==> src/rtl/gray_frame_writer.sv <==
// Captures one cropped gray frame from a vs/de/pixel stream into the gray RAM write port,
// then hands the frame to the downstream window stage and holds it until proc_done.
module gray_frame_writer #(
    parameter int IMG_W  = 240,
    parameter int IMG_H  = 130,
    parameter int X_OFF  = 0,
    parameter int Y_OFF  = 0,
    parameter int ADDR_W = 15,
    parameter int CNT_W  = 11
) (
    input  logic              clk,
    input  logic              rst_n,
    input  logic              start,
    input  logic              vs,
    input  logic              de,
    input  logic [7:0]        pix_in,
    input  logic              proc_done,
    output logic              wr_req,
    output logic [7:0]        gray_data_in,
    output logic [ADDR_W-1:0] gray_data_addra,
    output logic              enable,
    output logic              busy,
    output logic              frame_err
);

    localparam logic [CNT_W-1:0]  X_LO      = CNT_W'(X_OFF);
    localparam logic [CNT_W-1:0]  Y_LO      = CNT_W'(Y_OFF);
    localparam logic [CNT_W-1:0]  X_SPAN    = CNT_W'(IMG_W);
    localparam logic [CNT_W-1:0]  Y_SPAN    = CNT_W'(IMG_H);
    localparam logic [CNT_W-1:0]  X_HI      = CNT_W'(X_OFF + IMG_W);
    localparam logic [ADDR_W-1:0] LAST_ADDR = ADDR_W'(IMG_W * IMG_H - 1);

    typedef enum logic [1:0] {S_IDLE, S_ARM, S_CAPTURE, S_HANDOFF} state_t;

    state_t             r_state, w_next;
    logic               r_vs_d, r_de_d;
    logic [CNT_W-1:0]   r_x, r_y;
    logic [ADDR_W-1:0]  r_wcnt;
    logic               r_wr_req, r_err;
    logic [7:0]         r_data;
    logic [ADDR_W-1:0]  r_addr;

    logic w_vs_rise, w_de_fall, w_x_in, w_y_in, w_last_wr;
    logic w_clear, w_count, w_accept, w_err;

    function automatic logic [CNT_W-1:0] sat_inc(input logic [CNT_W-1:0] v);
        return (v == {CNT_W{1'b1}}) ? v : v + 1'b1;
    endfunction

    assign w_vs_rise = vs & ~r_vs_d;
    assign w_de_fall = ~de & r_de_d;
    // Offset subtraction wraps below the window start, so one compare covers both bounds.
    assign w_x_in    = (r_x - X_LO) < X_SPAN;
    assign w_y_in    = (r_y - Y_LO) < Y_SPAN;
    assign w_last_wr = r_wr_req && (r_addr == LAST_ADDR);

    always_ff @(posedge clk or negedge rst_n) begin
        if (!rst_n) begin
            r_state <= S_IDLE;
        end else begin
            r_state <= w_next;
        end
    end

    always_comb begin
        w_next   = r_state;
        w_clear  = 1'b0;
        w_count  = 1'b0;
        w_accept = 1'b0;
        w_err    = 1'b0;
        case (r_state)
            S_IDLE: begin
                if (start) w_next = S_ARM;
            end
            S_ARM: begin
                if (w_vs_rise) begin
                    w_next  = S_CAPTURE;
                    w_clear = 1'b1;
                end
            end
            S_CAPTURE: begin
                if (w_last_wr) begin
                    w_next = S_HANDOFF;
                end else if (w_vs_rise) begin
                    w_err   = 1'b1;
                    w_clear = 1'b1;
                end else if (w_de_fall && w_y_in && (r_x < X_HI)) begin
                    w_err  = 1'b1;
                    w_next = S_ARM;
                end else begin
                    w_count  = 1'b1;
                    w_accept = de & w_x_in & w_y_in;
                end
            end
            S_HANDOFF: begin
                if (proc_done) w_next = S_IDLE;
            end
            default: w_next = S_IDLE;
        endcase
    end

    always_ff @(posedge clk or negedge rst_n) begin
        if (!rst_n) begin
            r_vs_d <= 1'b0;
            r_de_d <= 1'b0;
            r_x    <= '0;
            r_y    <= '0;
            r_wcnt <= '0;
        end else begin
            r_vs_d <= vs;
            r_de_d <= de;
            if (w_clear) begin
                r_x    <= '0;
                r_y    <= '0;
                r_wcnt <= '0;
            end else if (w_count) begin
                if (de) begin
                    r_x <= sat_inc(r_x);
                end else if (w_de_fall) begin
                    r_x <= '0;
                    r_y <= sat_inc(r_y);
                end
                if (w_accept) r_wcnt <= r_wcnt + 1'b1;
            end
        end
    end

    // Write port is registered: the pixel accepted this cycle is written on the next one.
    always_ff @(posedge clk or negedge rst_n) begin
        if (!rst_n) begin
            r_wr_req <= 1'b0;
            r_data   <= '0;
            r_addr   <= '0;
            r_err    <= 1'b0;
        end else begin
            r_wr_req <= w_accept;
            r_err    <= w_err;
            if (w_accept) begin
                r_data <= pix_in;
                r_addr <= r_wcnt;
            end
        end
    end

    assign wr_req          = r_wr_req;
    assign gray_data_in    = r_data;
    assign gray_data_addra = r_addr;
    assign frame_err       = r_err;
    assign enable          = (r_state == S_HANDOFF);
    assign busy            = (r_state != S_IDLE);

endmodule

==> config.mk <==
export PLATFORM = ihp-sg13g2
export DESIGN_NAME = gray_frame_writer
export DESIGN_NICKNAME = d
export VERILOG_FILES = /design/src/rtl/gray_frame_writer.sv
export SDC_FILE = /design/constraint.sdc
export NUM_CORES = 1
export LEC_CHECK = 0
export BUFFER_PORTS_ARGS = -buffer_cell sg13g2_buf_1
export CAP_MARGIN = 10
export CORE_MARGIN = 22
export CORE_UTILIZATION = 50
export DETAILED_ROUTE_END_ITERATION = 16
export PLACE_DENSITY = 0.72
export SYNTH_ARGS = -nofsm -noshare
export SYNTH_HDL_FRONTEND = slang
export SYNTH_SLANG_ARGS = --single-unit
==> constraint.sdc <==
create_clock -name clk -period 1.7 [get_ports clk]
set_input_delay 0.085 -clock clk [delete_from_list [all_inputs] [get_ports clk]]
set_output_delay 0.085 -clock clk [all_outputs]
set_load 0.05 [all_outputs]
## Word-level counts from Yosys, hierarchy flattened

Cells that the tools add are included.

| storage, ports and cells | value |
|---|---|
| register bits after elaboration | 66 |
| bits of input ports | 14 |
| logic and storage cells | 83 |

| cells by class | value |
|---|---|
| add/subtract/negate cells | 3 |
| order comparisons | 2 |
| eq/ne operators | 14 |
| muxes and demuxes | 35 |
| bitwise logic cells | 6 |
| reduce and logical (&&, ||, !) cells | 13 |

Operators with widths:

| kind | count |
|---|---|
| $mux 11 | 10 |
| $mux 15 | 3 |
| $add 11x1->11 const B | 2 |
| $eq 11x11->1 const B | 2 |
| $lt 11x8->1 const B | 2 |
| $add 15x1->15 const B | 1 |
| $eq 15x15->1 const B | 1 |
| $mux 1 | 14 |
| $mux 2 | 6 |
| $ne 3x3->1 const B | 3 |
| $ne 2x2->1 const B | 4 |
| $pmux 2 s4 | 1 |
| $reduce_bool 2->1 | 4 |
| $reduce_and 5->1 | 1 |
| $and 1x1->1 | 4 |
| $eq 2x2->1 const B | 2 |
| $reduce_and 4->1 | 1 |
| $logic_and 1x1->1 | 3 |
| $reduce_and 3->1 | 1 |
| $reduce_bool 3->1 | 1 |
| $eq 2x1->1 const B | 1 |
| $logic_not 2->1 | 1 |
| $ne 2x1->1 const B | 1 |
| $not 1->1 | 2 |
| 2 further kinds | 2 |

## Longest topological paths before layout

Gate-level depths: netlist of run 1.

| depth | value |
|---|---|
| depth in word-level cells | 11 |
| mapped depth | 8 |
| depth with buffers taken out | 6 |

## Worst setup path before layout of run 1

Ideal clock, no wire load.

| timing | value |
|---|---|
| path kind | register to register |
| start point | register r_addr[13], in the netlist gray_data_addra[13] |
| end point | register r_x[0] |
| arrival | 1.304 ns |
| required time | 1.578 ns |
| path slack | 0.274 ns |
| cell stages (with the launch flop) | 8 |
| path buffers | 1 |
| period minus slack after synthesis | 1.426 ns |
| path through | dfrbpq_1 nand2b_1 nor4_2 a21oi_1 or3_1 buf_4 a21oi_1 mux2_1 |

| on the way | value |
|---|---|
| longest elaborated chain between the ends | 6 |

Ends and longest elaborated chain:

| element | line | text |
|---|---|---|
| start: declaration | 41 | `logic [ADDR_W-1:0] r_addr;` |
| start signal: assignment | 140 | `r_addr <= r_wcnt;` |
| $eq 15x15->1 (*) | 55 | `assign w_last_wr = r_wr_req && (r_addr == LAST_ADDR);` |
| $logic_and 1x1->1 (*) | 55 |  |
| $mux 1 | 82 | `if (w_last_wr) begin` |
| $pmux 1 s2 or $mux 1 (tied branches) | 71 | `case (r_state)` |
| $ne 3x3->1 (no source line), or another cell as far along | - |  |
| $reduce_and 3->1 (no source line) | - |  |
| end signal: assignment | 118 | `r_x <= sat_inc(r_x);` |
| end: declaration | 37 | `logic [CNT_W-1:0] r_x, r_y;` |

Every way passes the cells marked *; elsewhere a longest branch is shown, timed or not.
A chain may end at the register's enable or synchronous reset.

## Final worst setup path of run 1

| timing | value |
|---|---|
| start point | register r_x[8] |
| end point | register r_wcnt[7] |

| on the way | value |
|---|---|
| longest elaborated chain between the ends | 9 |

Ends and longest elaborated chain:

| element | line | text |
|---|---|---|
| $lt 11x8->1 (*) | 53, 87 |  |
| $and 1x1->1 (2 in a row) | 92 | `w_accept = de & w_x_in & w_y_in;` |
| $mux 1 | 87 | `end else if (w_de_fall && w_y_in && (r_x < X_HI)) begin` |
| $mux 1 | 84 | `end else if (w_vs_rise) begin` |
| $mux 1 | 82 |  |
| $mux 1 | 71 |  |
| $reduce_bool 2->1 (no source line) | - |  |
| $reduce_and 2->1 (no source line) (*) | - |  |
| end signal: assignment | 123 | `if (w_accept) r_wcnt <= r_wcnt + 1'b1;` |
| end: declaration | 38 | `logic [ADDR_W-1:0] r_wcnt;` |

Marks and branches as above.

==> results of run 1 <==
## routing by layer
metal / GRT usage (%) / routed length (um) / up-vias
Metal1: - / - / 1316
Metal2: 16.91 / 5580 / 1140
Metal3: 8.446 / 3941 / 50
Metal4: 0.05939 / 296 / 0
Metal5: 0 / 0 / -
## repair_timing
| item | in CTS | in global routing |
|---|---|---|
| hold buffers | 13 | 0 |
| setup buffers | 0 | 0 |
| hold endpoints to repair | 12 | 0 |
## worst reg2reg max path: stages (launching register included)
cell and delay, ns:
sg13g2_dfrbpq_1 0.23, sg13g2_nor4_2 0.15, sg13g2_and3_2 0.20, sg13g2_and3_2 0.17
sg13g2_nand3_1 0.23, sg13g2_buf_1 0.21, sg13g2_or3_1 0.18, sg13g2_a21oi_1 0.08
## cells in the final DEF, fill, tap and decap left out, drive strengths merged
| cell type | n |
|---|---|
| a21o | 3 |
| a21oi | 14 |
| a221oi | 1 |
| a22oi | 2 |
| and2 | 10 |
| and3 | 6 |
| and4 | 5 |
| buf | 85 |
| dfrbpq | 66 |
| dlygate4sd3 | 13 |
| inv | 26 |
| mux2 | 22 |
| nand2 | 18 |
| nand2b | 4 |
| nand3 | 14 |
| nand4 | 18 |
| nor2 | 35 |
| nor2b | 7 |
| nor3 | 5 |
| nor4 | 9 |
| o21ai | 12 |
| or2 | 1 |
| or3 | 7 |
| xnor2 | 12 |
| xor2 | 13 |
## sequential cells by signal, summed over array words and instances, names as in the netlist
| register | cells |
|---|---|
| wr_req | 1 |
| r_vs_d | 1 |
| r_x | 11 |
| r_de_d | 1 |
| r_wcnt | 15 |
| r_state | 2 |
| frame_err | 1 |
| r_y | 11 |
| gray_data_in | 8 |
| gray_data_addra | 15 |
## cell families (layout without fill, tap and decap cells)
| family | Yosys count | count (layout) | share of synthesized area (%) |
|---|---|---|---|
| AOI/OAI and AO/OA | 32 | 32 | 5.389 |
| xor gates and xnor gates | 25 | 25 | 6.268 |
| buffers and inverters | 24 | 124 | 2.977 |
| DFF | 66 | 66 | 55.85 |
| muxes | 22 | 22 | 6.894 |
| and+or+nand+nor | 139 | 139 | 22.63 |
## final timing paths
check	cells past startpoint	to	startpoint
worst min-delay path	2	r_wcnt[12]	rst_n
worst max-delay path	7	r_wcnt[7]	r_x[8]
worst max register to register	7	r_wcnt[7]	r_x[8]
max in group asynchronous	3	r_x[5]	rst_n
worst min register to register	2	gray_data_addra[10]	gray_data_addra[10]
min in group clk	2	r_vs_d	vs
## stage by stage
step | utilization [%] | std cells | hold slack (ns) | worst slack, ns
3_5_place_dp | 54.40 | 364 | 0.1923 | 0.1350
6_report | 60.38 | 408 | 0.1855 | 0.1319
3_3_place_gp | 54.40 | 364 | 0.1895 | 0.1955
4_1_cts | 60.38 | 408 | 0.2045 | 0.1085
5_1_grt | 60.38 | 408 | 0.2258 | 0.01243
2_1_floorplan | - | 308 | 0.1172 | 0.2744
## final cells by class
| type | count | area [sq um] |
|---|---|---|
| Fill cell | 580 | 4509 |
| Sequential cell | 66 | 3233 |
| Multi-Input combinational cell | 218 | 2384 |
| Timing Repair Buffer | 81 | 720.3 |
| Clock buffer | 17 | 391.9 |
| Clock inverter | 14 | 76.20 |
| Inverter | 12 | 65.32 |
## power by group
part | total [uW] | internal (uW) | switching, uW
sequential | 2490 | 2390 | 94.5
clock | 1180 | 732 | 446
combinational | 822 | 267 | 555
==> impl_metrics.json, run 1 <==
{
  "status": "finished with violations",
  "failed_checks": "fanout limit",
  "worstSkewPairLatency_ns": 0.33,
  "grt_pass1_vias": 2590,
  "max-slew-margin-rel_pct": 85.04,
  "ant_nets": 0,
  "placement.io_buffers": 40,
  "critical_path.startpoint_type": "register",
  "synth_top_cells_by_count": "sg13g2_dfrbpq_1 (66), sg13g2_nor2_1 (35), sg13g2_mux2_1 (22)",
  "fp.coreArea_sq_um": 11380,
  "yosysTopAreaCell": "sg13g2_dfrbpq_1",
  "report.final.setup_viol": 0,
  "tritoncts_clock_tree": "done",
  "slew_viol_final": 0,
  "max_clock_freq_ghz": 0.6377,
  "fp.dieArea_sq_um": 22990,
  "fin_total_pwr_uw": 4490,
  "critPathCaptureType": "register",
  "grt_start_max_net_pins": 17,
  "critical_path_peak_fanout": 7,
  "ff2ff_setup_slack_ns": 0.13,
  "path_common_cell": "sg13g2_and3_2",
  "initial_utilization_pct": 50.88,
  "synth.most_common_cell": "sg13g2_dfrbpq_1",
  "fin_tns_setup_ns": 0,
  "final_hold_violation_count": 0,
  "finalCritPeriodShare_pct": 92.24,
  "floorplan.die.height_um": 151.6,
  "floorplan.tapcells": 0,
  "ys.warnings.count": 1,
  "drv_fanout": 1,
  "path_cells": "nor4_2, and3_2, and3_2, nand3_1, buf_1, or3_1, a21oi_1",
  "area_growth_syn_to_layout_pct": 18.68,
  "avgViaCountPerCell": 6.142,
  "synth_top_cells_by_area": "sg13g2_dfrbpq_1 (56%), sg13g2_mux2_1 (6.9%), sg13g2_nor2_1 (4.4%), sg13g2_nand4_1 (3.4%), sg13g2_xor2_1 (3.3%)",
  "finalInstanceArea_sq_um": 6871,
  "top_delay_family_on_crit_path": "simple AND/OR/NAND/NOR gates",
  "rsz0062_at_grt": "no",
  "number_of_instances_in_the_synthesized_netlist": 308,
  "hpwlAfterDp_um": 7318,
  "cts.path.max_buffers": 2,
  "std_cell_rows": 28,
  "first_iter_violations": 145,
  "worst_ir_drop_vdd_mv": 14.03,
  "antenna_cells": 0,
  "seq_area_frac_synth_pct": 55.85,
  "finalCriticalPeriod_ns": 1.568,
  "top_level_i_o_count": 41,
  "antenna_violations_before_repair": 0,
  "post_synth_num_cell_types": 29,
  "cp_slowest_cell": "sg13g2_dfrbpq_1",
  "cts_max_level": 4,
  "clock_sinks": 66,
  "avgSynthCellArea_sq_um": 18.80,
  "drt_pre_antenna_iters": 4,
  "clock_pin_slew_worst_setup_and_hold_paths_ns": 0.03,
  "design.final.nets": 410,
  "drc": 0,
  "overflow": 0,
  "post_synth_instance_area_sq_um": 5790,
  "holdCritPathClass": "input port to asynchronous set/reset pin",
  "synth_top_flop_cell": "sg13g2_dfrbpq_1",
  "die_width_um": 151.6,
  "clock-skew-final_ns": 0.003254,
  "cts.root.buffer_cell": "sg13g2_buf_4",
  "synth_seq_cells": 66,
  "post_cts_resize_count": 0,
  "netlist.area_leader.share_pct": 55.85,
  "synth_nets": 322,
  "postRouteWirelength_um": 9818,
  "drive_above_1_share_pct": 6.618,
  "numCtsBuffers": 17,
  "detailroute.via_count": 2506,
  "total_power_divided_by_cell_area_nw_per_um2": 653.4,
  "wire_length_of_the_first_global_routing_pass_um": 16010,
  "globalplace.congestion": 0.5143,
  "crit_type": "register to register",
  "arrival_time_at_the_worst_endpoint_ns": 1.76,
  "cap_violations": 0,
  "slew_at_the_pin_with_the_worst_max_slew_slack_ns": 0.3750,
  "leakagePower_uw": 0.3215,
  "critical_path_buf_inv_count": 1,
  "worst_path_largest_cell_delay_ns": 0.23,
  "postPlaceCellArea_sq_um": 6191,
  "globalRouteTotalUtil_pct": 6.085,
  "wl_per_cell_um": 24.06,
  "critical_path_required_ns": 1.89
}
Power figures use the tool's default switching activity.
==> run 2: changes to the inputs <==
==> constraint.sdc (replaced) <==
create_clock -name clk -period 1.7 [get_ports clk]
set_input_delay 0.34 -clock clk [delete_from_list [all_inputs] [get_ports clk]]
set_output_delay 0.34 -clock clk [all_outputs]
set_load 0.05 [all_outputs]
==> impl_metrics.json, run 2 (same netlist as run 1, synthesis figures left out) <==
{
  "timing.reg2reg.worst_path_depth": 7,
  "fin_tns_setup_ns": 0,
  "floorplan.tapcells": 0,
  "rsz0062_at_grt": "no",
  "place_ws_ns": 0.1254,
  "top_level_i_o_count": 41,
  "globalRouteTotalUtil_pct": 5.948,
  "cts.root.buffer_cell": "sg13g2_buf_4",
  "final_common_cell": "sg13g2_buf_1",
  "cts.path.max_buffers": 2,
  "post_cts_resize_count": 0,
  "critical_path_required_ns": 1.90,
  "drv_fanout": 1,
  "placement.io_buffers": 40,
  "grt_pass1_vias": 2592,
  "finalCriticalPeriod_ns": 1.569,
  "post-cts-setup-buffers": 0,
  "max-slew-margin-rel_pct": 85.34,
  "leakagePower_uw": 0.3299,
  "top_delay_family_on_crit_path": "simple AND/OR/NAND/NOR gates",
  "critical_path_peak_fanout": 8,
  "crit_end": "r_y[5]",
  "drc": 0,
  "worst_path_largest_cell_delay_ns": 0.33,
  "multiInputGateArea_sq_um": 2384,
  "postRouteWirelength_um": 9427,
  "clock-skew-final_ns": 0.003176,
  "critical_path.startpoint_type": "register",
  "detailroute.via_count": 2469,
  "drt_pre_antenna_iters": 4,
  "clock_pin_slew_worst_setup_and_hold_paths_ns": 0.03,
  "area_growth_syn_to_layout_pct": 16.17,
  "worst_slack_ns": 0.1305,
  "initial_utilization_pct": 50.88,
  "worst_ir_drop_vdd_mv": 12.03,
  "final.fill_count": 581,
  "max_clock_freq_ghz": 0.6371,
  "worst_r2r_endpoint": "r_y[5]",
  "hold_path_cell_cnt": 1,
  "wire_length_of_the_first_global_routing_pass_um": 15810,
  "grt_start_max_net_pins": 17,
  "critPathCaptureType": "register",
  "clock_sinks": 66,
  "ant_nets": 0,
  "fin_total_pwr_uw": 4449,
  "overflow": 0,
  "finalCritPeriodShare_pct": 92.32,
  "status": "finished with violations",
  "tritoncts_clock_tree": "done",
  "holdCritPathClass": "input port to register",
  "path_common_cell": "sg13g2_nand4_1",
  "fp.dieArea_sq_um": 22990,
  "critical_path_buf_inv_count": 1,
  "antenna_violations_before_repair": 0,
  "total_power_divided_by_cell_area_nw_per_um2": 661.5,
  "floorplan.die.height_um": 151.6,
  "antenna_cells": 0,
  "final_cell_mix": "sg13g2_buf_1 (69), sg13g2_dfrbpq_1 (66), sg13g2_nor2_1 (35)",
  "avgViaCountPerCell": 6.157,
  "std_cell_rows": 28,
  "drive_above_1_share_pct": 6.733,
  "report.final.setup_viol": 0,
  "path_cells": "nand4_1, and3_2, a221oi_1, buf_1, nand4_1, xor2_1, nor2_1",
  "total_stage_count_of_the_critical_path": 7,
  "timing.rr.start": "r_x[4]",
  "numCtsBuffers": 17,
  "worstSkewPairLatency_ns": 0.33,
  "cp_slowest_cell": "sg13g2_a221oi_1",
  "cts_max_level": 4,
  "first_iter_violations": 138,
  "slew_at_the_pin_with_the_worst_max_slew_slack_ns": 0.3676,
  "wl_per_cell_um": 23.51,
  "failed_checks": "fanout limit",
  "fp.coreArea_sq_um": 11380,
  "flip_flop_and_latch_area_sq_um": 3233,
  "startpoint": "r_x[4]",
  "design.final.nets": 403,
  "globalplace.congestion": 0.5168,
  "hpwlAfterDp_um": 7349,
  "slew_viol_final": 0,
  "final_hold_violation_count": 0,
  "ff2ff_setup_slack_ns": 0.13,
  "cap_violations": 0,
  "hold_buffers": 0,
  "die_width_um": 151.6,
  "arrival_time_at_the_worst_endpoint_ns": 1.77,
  "crit_type": "register to register"
}
## run 2: changes by cell type in the layout (fill, tap and decap cells not counted), sizes merged
| cell | delta |
|---|---|
| buf | +6 |
| dlygate4sd3 | -13 |
## run 2: metal layers
layer	wire length, um	vias up	GRT usage [%]
Metal1	-	1312	-
Metal2	5409	1118	16.02
Metal3	3830	37	8.640
Metal4	176	2	0.05939
Metal5	11	-	0
## run 2: worst min-delay path by stage
stage / startpoint / to
after floorplan: r_state[0] / r_state[0]
after global placement: gray_data_addra[10] / gray_data_addra[10]
after detailed placement: gray_data_addra[10] / gray_data_addra[10]
after CTS: vs / r_vs_d
after global routing: vs / r_vs_d
final: vs / r_vs_d
## run 2: report_power, final
group	switching (uW)	internal (uW)
sequential	92.2	2390
clock	437	732
combinational	547	247
total	1080	3370
## run 2: layout make-up
| type | instances | share of cell area [%] |
|---|---|---|
| Clock buffer | 17 | 5.827 |
| Clock inverter | 14 | 1.133 |
| Inverter | 12 | 0.9711 |
| Multi-Input combinational cell | 218 | 35.45 |
| Sequential cell | 66 | 48.07 |
| Timing Repair Buffer | 74 | 8.551 |
## run 2: metrics by stage
stage | instance area [sq um] | utilization [%] | std cells | hold WS, ns
5_1_grt | 6726 | 59.10 | 401 | 0.09967
3_3_place_gp | 6258 | 54.99 | 370 | 0.2863
6_report | 6726 | 59.10 | 401 | 0.1222
3_5_place_dp | 6258 | 54.99 | 370 | 0.2914
4_1_cts | 6726 | 59.10 | 401 | 0.1036
2_1_floorplan | 5790 | - | 308 | 0.2872
==> run 3: changes to the inputs <==
--- a/config.mk
+++ b/config.mk
@@ -7,10 +7,12 @@
 export LEC_CHECK = 0
 export BUFFER_PORTS_ARGS = -buffer_cell sg13g2_buf_1
 export CAP_MARGIN = 10
+export CELL_PAD_IN_SITES_DETAIL_PLACEMENT = 1
+export CELL_PAD_IN_SITES_GLOBAL_PLACEMENT = 1
 export CORE_MARGIN = 22
-export CORE_UTILIZATION = 50
+export CORE_UTILIZATION = 47
 export DETAILED_ROUTE_END_ITERATION = 16
-export PLACE_DENSITY = 0.72
+export PLACE_DENSITY_LB_ADDON = 0.1
 export SYNTH_ARGS = -nofsm -noshare
 export SYNTH_HDL_FRONTEND = slang
 export SYNTH_SLANG_ARGS = --single-unit
==> impl_metrics.json, run 3 (same netlist as run 1, synthesis figures left out) <==
{
  "design.final.nets": 401,
  "placement.io_buffers": 40,
  "drc": 0,
  "detailroute.via_count": 2476,
  "worst_ir_drop_vdd_mv": 6.064,
  "clock_pin_slew_worst_setup_and_hold_paths_ns": 0.03,
  "slew_at_the_pin_with_the_worst_max_slew_slack_ns": 0.3182,
  "grt.metal2_usage_pct": 16.65,
  "numCtsBuffers": 17,
  "globalRoutemetal3Util_pct": 10.28,
  "antenna_cells": 0,
  "clock_sinks": 66,
  "rsz0062_at_grt": "no",
  "final_core_utilization_pct": 55.49,
  "grt_busiest_layer": "Metal2",
  "post_cts_resize_count": 0,
  "area_growth_syn_to_layout_pct": 16.48,
  "worst_r2r_endpoint": "r_wcnt[7]",
  "hold_path_startpoint": "vs",
  "avgViaCountPerCell": 6.206,
  "finalCriticalPeriod_ns": 1.515,
  "critical_path.startpoint_type": "register",
  "arrival_time_at_the_worst_endpoint_ns": 1.72,
  "floorplan.tapcells": 0,
  "report.final.setup_viol": 0,
  "first_iter_violations": 115,
  "cts_max_level": 4,
  "slew_viol_final": 0,
  "hpwlAfterDp_um": 8315,
  "globalRouteTotalUtil_pct": 6.539,
  "critical_path_required_ns": 1.90,
  "wire_length_of_the_first_global_routing_pass_um": 17490,
  "max-slew-margin-rel_pct": 87.31,
  "hold-path-endpoint": "r_vs_d",
  "max_clock_freq_ghz": 0.6601,
  "top_level_i_o_count": 41,
  "drt_pre_antenna_iters": 4,
  "final_hold_violation_count": 0,
  "die_width_um": 155.0,
  "critical_path_peak_fanout": 8,
  "overflow": 0,
  "grt_pass1_vias": 2697,
  "antenna_violations_before_repair": 0,
  "leakagePower_uw": 0.3353,
  "grtUsagemetal4_pct": 0,
  "tritoncts_clock_tree": "done",
  "fin_total_pwr_uw": 4500,
  "drive_above_1_share_pct": 7.268,
  "cap_violations": 0,
  "fp.coreArea_sq_um": 12150,
  "cts.root.buffer_cell": "sg13g2_buf_4",
  "post-cts-setup-buffers": 0,
  "drv_fanout": 1,
  "crit_type": "register to register",
  "clock-skew-final_ns": 0.004687,
  "final_common_cell": "sg13g2_dfrbpq_1",
  "fp.dieArea_sq_um": 24020,
  "hold_path_cell_cnt": 1,
  "floorplan.die.height_um": 155.0,
  "holdCritPathClass": "input port to register",
  "globalplace.congestion": 0.4959,
  "std_cell_rows": 29,
  "cts.path.max_buffers": 2,
  "fin_tns_setup_ns": 0,
  "ant_nets": 0,
  "worstSkewPairLatency_ns": 0.33,
  "failed_checks": "fanout limit",
  "grt_start_max_net_pins": 17,
  "ff2ff_setup_slack_ns": 0.19,
  "timing.rr.start": "r_x[8]",
  "timing.reg2reg.worst_path_depth": 7,
  "total_power_divided_by_cell_area_nw_per_um2": 667.3,
  "postRouteWirelength_um": 10950,
  "critPathCaptureType": "register",
  "finalCritPeriodShare_pct": 89.11,
  "status": "finished with violations",
  "wl_per_cell_um": 27.44,
  "final_cell_mix": "sg13g2_dfrbpq_1 (66), sg13g2_buf_1 (65), sg13g2_nor2_1 (35)",
  "initial_utilization_pct": 47.63,
  "hold_buffers": 0
}
run 3: cell count changes in the layout (fill, tap and decap cells not counted), sizes merged:
cell,previous run,this run
buf,91,89
run 3: per-stage QoR:
step	setup WS [ns]	std cells	area, sq um	hold WS, ns
finish	0.1851	399	6744	0.1207
detailed placement	0.08426	365	6254	0.2966
global route	0.07182	399	6744	0.09484
CTS	0.06222	396	6722	0.1012
global placement	0.1263	365	6254	0.2909
floorplan	0.2744	308	5790	0.2872
run 3: worst max path at each step:
| stage | to | slack [ns] | startpoint | cells after the start |
|---|---|---|---|---|
| after floorplan | r_x[0] | 0.27 | gray_data_addra[13] | 7 |
| after global placement | r_y[3] | 0.13 | de | 8 |
| after detailed placement | r_y[5] | 0.08 | de | 8 |
| after CTS | r_y[5] | 0.06 | r_x[4] | 7 |
| after global routing | r_y[5] | 0.07 | r_x[4] | 7 |
| final | r_wcnt[7] | 0.19 | r_x[8] | 7 |
run 3: final cells by class:
class,instances,area (sq um)
clock buffer,17,391.9
clock inverter,14,76.20
fill,792,5411
inverter,12,65.32
multi-input combinational,218,2384
sequential,66,3233
timing repair buffer,72,593.3
run 3: metal layers:
metal   wire [um]  up-vias  part of all wire (%)
Metal1          -     1308                     -
Metal2       5883     1126                    54
Metal3       4845       42                    44
Metal4        217        0                   2.0
Metal5          0        -                     0
run 3: critical path: stages, from the launching register on:
cell and delay (ns):
sg13g2_dfrbpq_1 0.22, sg13g2_nor4_2 0.16, sg13g2_and3_2 0.20, sg13g2_and3_2 0.16, sg13g2_nand3_1 0.21, sg13g2_buf_2 0.19
sg13g2_or3_1 0.16, sg13g2_a21oi_1 0.09
run 3: report_power, final:
group,total (uW),internal (uW),switching [uW]
logic,820,257,563
registers,2480,2390,91.1
clock network,1200,733,462
total,4500,3380,1120
